===== config.mk =====
export PLATFORM = asap7
export DESIGN_NAME = raster_cmd_sched
export DESIGN_NICKNAME = d
export VERILOG_FILES = /design/src/rtl/raster_cmd_sched.sv
export SDC_FILE = /design/constraint.sdc
export NUM_CORES = 1
export LEC_CHECK = 0
export ABC_CLOCK_PERIOD_IN_PS = 325
export BUFFER_PORTS_ARGS = -buffer_cell BUFx2_ASAP7_75t_R
export CAP_MARGIN = 10
export CORE_ASPECT_RATIO = 0.8
export CORE_UTILIZATION = 40
export CORNER = BC
export CTS_CLUSTER_SIZE = 28
export DETAILED_ROUTE_END_ITERATION = 10
export HOLD_SLACK_MARGIN = 6.0
export SLEW_MARGIN = 20
export SYNTH_ARGS = -nofsm -noshare
export SYNTH_HDL_FRONTEND = slang
export SYNTH_SLANG_ARGS = --single-unit

===== constraint.sdc =====
# times in ps, capacitances in fF
create_clock -name clk -period 325 [get_ports clk]
set_clock_uncertainty 5 [all_clocks]
set_input_delay 48.75 -clock clk [delete_from_list [all_inputs] [get_ports clk]]
set_output_delay 48.75 -clock clk [all_outputs]
set_load 3 [all_outputs]

===== src/rtl/raster_cmd_sched.sv =====
// Raster command scheduler: in-order TRI/CLEAR/STATE/FENCE queue feeding the rasterizer.
// Define RASTER_CMD_SCHED_STATS_EN to build the tri_count/clear_count statistics.
package raster_cmd_pkg;
  typedef struct packed {
    logic [15:0] x;
    logic [15:0] y;
    logic [15:0] z;
  } vertex_t;

  typedef enum logic [2:0] {
    DF_NEVER, DF_LESS, DF_EQUAL, DF_LEQUAL,
    DF_GREATER, DF_NOTEQUAL, DF_GEQUAL, DF_ALWAYS
  } depth_func_t;

  localparam logic [1:0] OP_TRI   = 2'd0;
  localparam logic [1:0] OP_CLEAR = 2'd1;
  localparam logic [1:0] OP_STATE = 2'd2;
  localparam logic [1:0] OP_FENCE = 2'd3;

  typedef struct packed {
    logic [1:0]  op;
    vertex_t     v0;
    vertex_t     v1;
    vertex_t     v2;
    logic [4:0]  st;
    depth_func_t fn;
    logic [15:0] cv;
  } cmd_t;
endpackage

module raster_cmd_sched
  import raster_cmd_pkg::*;
#(
  parameter int FIFO_DEPTH   = 4,
  parameter int DRAIN_CYCLES = 16
) (
  input  logic        clk,
  input  logic        rst_n,
  input  logic        cmd_valid,
  output logic        cmd_ready,
  input  logic [1:0]  cmd_op,
  input  vertex_t     cmd_v0,
  input  vertex_t     cmd_v1,
  input  vertex_t     cmd_v2,
  input  logic [4:0]  cmd_state,
  input  depth_func_t cmd_depth_func,
  input  logic [15:0] cmd_clear_value,
  output vertex_t     rast_v0,
  output vertex_t     rast_v1,
  output vertex_t     rast_v2,
  output logic        rast_tri_valid,
  input  logic        rast_tri_ready,
  input  logic        rast_busy,
  output logic        depth_clear,
  output logic [15:0] depth_clear_value,
  input  logic        depth_clearing,
  output logic        tex_enable,
  output logic        modulate_enable,
  output logic        tex_filter_bilinear,
  output logic        depth_test_enable,
  output logic        depth_write_enable,
  output depth_func_t depth_func,
  output logic        fence_done,
  output logic        idle,
  output logic [31:0] tri_count,
  output logic [15:0] clear_count
);
  localparam int AW = $clog2(FIFO_DEPTH);
  localparam int CW = $clog2(DRAIN_CYCLES + 1);

  typedef enum logic [2:0] {
    S_IDLE, S_TRI, S_DRAIN, S_APPLY,
    S_CLEAR_REQ, S_CLEAR_WAIT, S_FENCE
  } state_t;

  state_t      state_q, state_d;
  logic [CW-1:0] cnt_q, cnt_d;
  cmd_t        mem_q [FIFO_DEPTH];
  logic [AW:0] wr_q, rd_q;
  cmd_t        in_cmd, head;
  logic        full, empty, push, pop;
  logic        is_clear, is_fence;
  logic [4:0]  cfg_q;
  depth_func_t fn_q;
  logic [15:0] cv_q;

  assign empty = (wr_q == rd_q);
  assign full = (wr_q[AW] != rd_q[AW]) &&
                (wr_q[AW-1:0] == rd_q[AW-1:0]);
  assign cmd_ready = !full;
  assign push = cmd_valid && !full;
  assign in_cmd = {cmd_op, cmd_v0, cmd_v1, cmd_v2,
                   cmd_state, cmd_depth_func, cmd_clear_value};
  assign head = mem_q[rd_q[AW-1:0]];
  assign is_clear = (head.op == OP_CLEAR);
  assign is_fence = (head.op == OP_FENCE);

  always_ff @(posedge clk) begin
    if (push) mem_q[wr_q[AW-1:0]] <= in_cmd;
  end

  always_ff @(posedge clk or negedge rst_n) begin
    if (!rst_n) begin
      wr_q    <= '0;
      rd_q    <= '0;
      state_q <= S_IDLE;
      cnt_q   <= '0;
    end else begin
      if (push) wr_q <= wr_q + 1'b1;
      if (pop)  rd_q <= rd_q + 1'b1;
      state_q <= state_d;
      cnt_q   <= cnt_d;
    end
  end

  // cnt_q counts idle cycles in DRAIN and marks the settle cycle in CLEAR_WAIT
  always_comb begin
    state_d        = state_q;
    cnt_d          = '0;
    pop            = 1'b0;
    rast_tri_valid = 1'b0;
    depth_clear    = 1'b0;
    fence_done     = 1'b0;
    unique case (state_q)
      S_IDLE: begin
        if (!empty) state_d = (head.op == OP_TRI) ? S_TRI : S_DRAIN;
      end
      S_TRI: begin
        rast_tri_valid = 1'b1;
        if (rast_tri_ready) begin
          pop     = 1'b1;
          state_d = S_IDLE;
        end
      end
      S_DRAIN: begin
        cnt_d = rast_busy ? '0 : cnt_q + 1'b1;
        if (cnt_d == CW'(DRAIN_CYCLES)) begin
          unique case (1'b1)
            is_clear: state_d = S_CLEAR_REQ;
            is_fence: state_d = S_FENCE;
            default:  state_d = S_APPLY;
          endcase
        end
      end
      S_APPLY: begin
        pop     = 1'b1;
        state_d = S_IDLE;
      end
      S_CLEAR_REQ: begin
        depth_clear = 1'b1;
        state_d     = S_CLEAR_WAIT;
      end
      S_CLEAR_WAIT: begin
        cnt_d = CW'(1);
        if (cnt_q != '0 && !depth_clearing) begin
          pop     = 1'b1;
          state_d = S_IDLE;
        end
      end
      S_FENCE: begin
        fence_done = 1'b1;
        pop        = 1'b1;
        state_d    = S_IDLE;
      end
      default: state_d = S_IDLE;
    endcase
  end

  always_ff @(posedge clk or negedge rst_n) begin
    if (!rst_n) begin
      cfg_q <= '0;
      fn_q  <= DF_NEVER;
      cv_q  <= '0;
    end else begin
      if (state_q == S_APPLY) begin
        cfg_q <= head.st;
        fn_q  <= head.fn;
      end
      if (state_q == S_DRAIN && state_d == S_CLEAR_REQ) cv_q <= head.cv;
    end
  end

  assign rast_v0             = head.v0;
  assign rast_v1             = head.v1;
  assign rast_v2             = head.v2;
  assign tex_enable          = cfg_q[0];
  assign modulate_enable     = cfg_q[1];
  assign tex_filter_bilinear = cfg_q[2];
  assign depth_test_enable   = cfg_q[3];
  assign depth_write_enable  = cfg_q[4];
  assign depth_func          = fn_q;
  assign depth_clear_value   = cv_q;
  assign idle                = empty && (state_q == S_IDLE);

`ifdef RASTER_CMD_SCHED_STATS_EN
  logic [31:0] tri_cnt_q;
  logic [15:0] clr_cnt_q;

  always_ff @(posedge clk or negedge rst_n) begin
    if (!rst_n) begin
      tri_cnt_q <= '0;
      clr_cnt_q <= '0;
    end else begin
      if (state_q == S_TRI && rast_tri_ready) tri_cnt_q <= tri_cnt_q + 32'd1;
      if (state_q == S_CLEAR_WAIT && pop) clr_cnt_q <= clr_cnt_q + 16'd1;
    end
  end

  assign tri_count   = tri_cnt_q;
  assign clear_count = clr_cnt_q;
`else
  assign tri_count   = '0;
  assign clear_count = '0;
`endif
endmodule

### After elaboration in Yosys (flattened, before gate mapping)

Memories as Yosys holds them, arrays and structs flattened.
Index checks and enable logic that the tools add are counted.
W data, S select, Z words.

* RAM bits: 680
* memories kept: 1
* flip-flop bits (word level): 38

Memories
* mem_q: depth 4, bits a word 170, rd ports 1, clocked after memory_dff 0, wr ports 1, line 78 `cmd_t mem_q [FIFO_DEPTH];`

* add/sub/neg operators: 3
* equality and inequality tests: 13
* muxes and demuxes: 17
* reductions and logical operators: 11

Operators by type and width (number)
* $pmux W3 S5: 1
* $eq A3 B3 Y1 const B: 4
* $mux W3: 4
* $pmux W5 S2: 1
* $mux W1: 7
* $add A3 B1 Y3 const B: 2
* $eq A3 B2 Y1 const B: 2
* $pmux W3 S2: 1
* $add A5 B1 Y5 const B: 1
* $eq A5 B5 Y1 const B: 1
* $logic_and A1 B1 Y1: 5
* $mux W5: 1
* $reduce_bool A5 Y1: 1
* $eq A3 B1 Y1 const B: 1
* $eq A3 B3 Y1: 1
* $logic_not A3 Y1: 1
* $pmux W1 S3: 1
* $eq A2 B1 Y1 const B: 1
* $eq A2 B2 Y1: 1
* $eq A2 B2 Y1 const B: 1
* $logic_not A1 Y1: 2
* $logic_not A2 Y1: 1
* $mux W2: 1
* $reduce_or A2 Y1: 1
* $ne A1 B1 Y1: 1

### Longest topological paths before layout

* depth in word-level cells: 7
* mapped depth: 9
* gate-level depth less buffers: 5

### Least setup slack after synthesis

No wires, ideal clock.

* kind: reg2out
* from: reg rd_q[1]
* to: out rast_v0[0] (netlist bit)
* cell stages (with the launch flop): 10
* required time: 271.2 ps
* arrival time: 218.7 ps
* slack: 52.5 ps
* path through: DFFASRHQNx1 -> BUFx3 -> BUFx2 -> BUFx2 -> BUFx2 -> BUFx2 -> NAND2x1 -> OA211x2 -> AO21x1 -> BUFx2

RTL lines
* start: declaration: line 79 `logic [AW:0] wr_q, rd_q;`
* start signal: assignment: line 110 `if (pop) rd_q <= rd_q + 1'b1;`
* end: declaration: line 48 `output vertex_t rast_v0,`

==> metrics.yaml <==
status:
  outcome: "complete, but fails checks"
  failed_checks: "negative setup slack"
clock_network:
  clk_pin_slew_worst_paths_ps: 16
  cts.sinks: 718
  cts_tree: "done"
  cts_htree_levels: 2
  root_buffer: "BUFx8"
  clk_latency_ps: 75
  clockBufferDepth: 3
  numCtsBuffers: 38
timing:
  setup_viol: 19
  slew_violations: 0
  min_period_over_period_pct: 101.5
  timing.fmax_mhz: 3031
  hold_violations: 0
  rsz0062_at_grt: "true"
  setup_slack_ps: -4.954
  period_needed_ps: 330.0
  worst_pin_slew_ps: 156.1
  maxSlewHeadroom_pct: 51.21
power:
  power.internal_w: 0.01336
  p_sw_w: 0.007358
  p_seq_share_pct: 36.5
  vdd_drop_max_v: 0.008986
  p_comb_share_pct: 51.3
  powerDensity_mw_per_mm2: 36650
  power.share.clock_pct: 12.2
  total_power_w: 0.02072
  leakagePower_nw: 341.9
  p_sw_share_pct: 35.51
final_layout:
  final_common_cell: "AO21x1"
  n_antenna_cell: 0
  layout_common_cells: "AO21x1 (999), BUFx2 (973), NOR2x1 (683), DFFHQNx1 (680), INVx1 (340)"
  fin_area_um2: 565.3
  syn_to_final_growth_pct: 18.88
  final_cells: 4975
  fin_nets: 4841
  drive_gt1_share_pct: 35.61
place:
  place_ws_ps: 44.97
  place.gp.congestion: 0.5391
  dpl-instance-area_um2: 488.7
  io_buffer_count: 348
  placed_cells: 4191
  dp_hpwl_um: 6406
grt:
  grt_max_degree: 77
  grt_pass1_wl_um: 16000
  grt_pass1_vias: 30830
  use_m2_pct: 21.95
  top_usage_layer: "M2"
  track_usage_pct: 9.100
  grt_use_m3_pct: 18.63
  overflow: 0
  grtUsagem4_pct: 1.818
synth:
  synth_cell_types: 32
  ys_ff_latch: 718
  syn_area_per_cell_um2: 0.1238
  yosys_warnings: 1
  synth-seq-area-share_pct: 44.73
  synthesis.area_um2: 475.5
  yosys.area.top_type_share_pct: 41.70
  yosys-top-cells-area: "DFFHQNx1 (42%), AO21x1 (18%), NOR2x1 (13%), BUFx2 (5.9%), OA211x2 (4.5%)"
  synth_top_area_cell: "DFFHQNx1"
  syn_inst: 3840
worst_setup_path:
  critPathBufInv: 4
  end_kind: "output pin"
  cp_cell_sequence: "BUFx10, BUFx12f, BUFx4f, OA211x2, AO21x1, BUFx2"
  cpPeakStageDelay_ps: 46
  crit_type: "reg2out"
  cpLargestDelayFamily: "buffers and inverters"
  critPathLaunchType: "register"
  cp.required_ps: 271
  arrival_ps: 276
  slowest_stage: "DFFASRHQNx1"
  crit_fanout: 22
die:
  die_y_um: 32.84
  core_mm2: 0.001175
  fp.dieArea_mm2: 0.001332
  start_util_pct: 40.48
  rows: 113
  fp.dieW_um: 40.55
  ios: 397
routing:
  drtAntennaViolNets: 0
  routed_wl_um: 10610
  dr.pass1.iters: 4
  drtIter0Drc: 702
  num_vias: 33580
  wl_per_cell_um: 2.133
  viasPerCell: 6.749
  drc: 0
run:
  drv_cap: 0
min_path:
  hp-class: "in2reg"
flip-flops by register name, summed over array words and instances (netlist names):
name / count
cfg_q: 5
cnt_q: 5
depth_func: 3
mem_q: 680
wr_q: 3
depth_clear_value: 16
state_q: 3
rd_q: 3
stage by stage:
step           TNS [ps]  hold WS (ps)  utilization [%]
5_1_grt           -1018         6.487            48.12
2_1_floorplan         0         26.85                -
3_3_place_gp          0         33.34            41.61
4_1_cts          -573.8         6.180            47.54
3_5_place_dp          0         34.05            41.61
6_report         -32.28         12.82            48.12
power by group through the flow:
stage          Combinational (W)  Clock, W  Sequential (W)
2_1_floorplan            0.00864         0         0.00755
6_report                  0.0106   0.00254         0.00756
3_5_place_dp             0.00942         0         0.00766
4_1_cts                   0.0103   0.00257         0.00754
3_3_place_gp             0.00939         0         0.00766
5_1_grt                   0.0111   0.00266         0.00765
metal layers:
metal / vias to the layer above / wire [um]
M4: 371 / 695
M2: 18090 / 4470
M3: 1355 / 5091
M7: - / 0
M6: 0 / 0
M1: 13760 / -
M5: 0 / 355
worst reg2reg max path, stage by stage, from the launching register on:
cell	delay (ps)
DFFASRHQNx1	59
BUFx3	25
BUFx6f	14
XOR2x1	20
OA31x2	31
AND3x4	37
BUFx24	31
NOR2x1	53
AO21x1	14
BUFx2	13
final timing paths:
check                                 startpoint                    end  slack (ps)  cells past startpoint
setup reg to reg                         rd_q[0]          mem_q[1][120]          15                      9
max in group asynchronous                  rst_n               cnt_q[2]         232                      6
hold / removal                         cmd_op[1]          mem_q[1][169]          13                      4
min in group asynchronous                  rst_n                rd_q[0]          25                      6
setup / recovery                         rd_q[1]            rast_v1[43]          -5                      6
hold reg to reg            depth_clear_value[15]  depth_clear_value[15]          34                      1
cells in the mapped netlist, drive strengths merged:
| library cell | count |
|---|---|
| NOR2 | 684 |
| OR2 | 20 |
| AND5 | 1 |
| BUF | 463 |
| OR3 | 13 |
| AND2 | 183 |
| OA31 | 1 |
| AND4 | 1 |
| OA21 | 9 |
| DFFHQN | 680 |
| XNOR2 | 6 |
| INV | 342 |
| XOR2 | 5 |
| OA211 | 183 |
| AO21 | 1000 |
| TIELO | 1 |
| DFFASRHQN | 38 |
| OR4 | 4 |
| NAND2 | 168 |
| AND3 | 13 |
| AOI22 | 17 |
| NAND3 | 1 |
| OAI21 | 3 |
| NOR3 | 1 |
| TIEHI | 1 |
| AOI211 | 2 |
layout make-up:
| type | instances | area (um2) |
|---|---|---|
| Sequential cell | 718 | 212.7 |
| Timing Repair Buffer | 1163 | 96.58 |
| Multi-Input combinational cell | 2315 | 212.6 |
| Clock inverter | 8 | 0.9914 |
| Timing Repair inverter | 1 | 0.05832 |
| Inverter | 342 | 15.03 |
| Fill cell | 6104 | 609.4 |
| Clock buffer | 59 | 15.27 |
| Tap cell | 283 | 8.252 |
| Tie cell | 86 | 3.762 |
repair_timing:
| action | in CTS | in global routing |
|---|---|---|
| gates resized for setup | 76 | 100 |
| pin swaps | 18 | 47 |
| hold buffers | 686 | 0 |
| setup endpoints to repair | 144 | 141 |
| gates cloned | 3 | 16 |
| hold endpoints to repair | 727 | 0 |
| setup buffers | 6 | 7 |
kinds of logic (layout without fill, tap and decap cells):
kind of cell	Yosys count	after routing	share of synthesized area, %
other	2	86	0.01840
flip-flops	718	718	44.73
AND/OR/NAND/NOR	1089	1089	20.09
XOR/XNOR	11	11	0.3771
AO/OA/AOI/OAI	1215	1215	23.79
buffers and inverters	805	1573	10.99
Power figures use the tool's default switching activity.
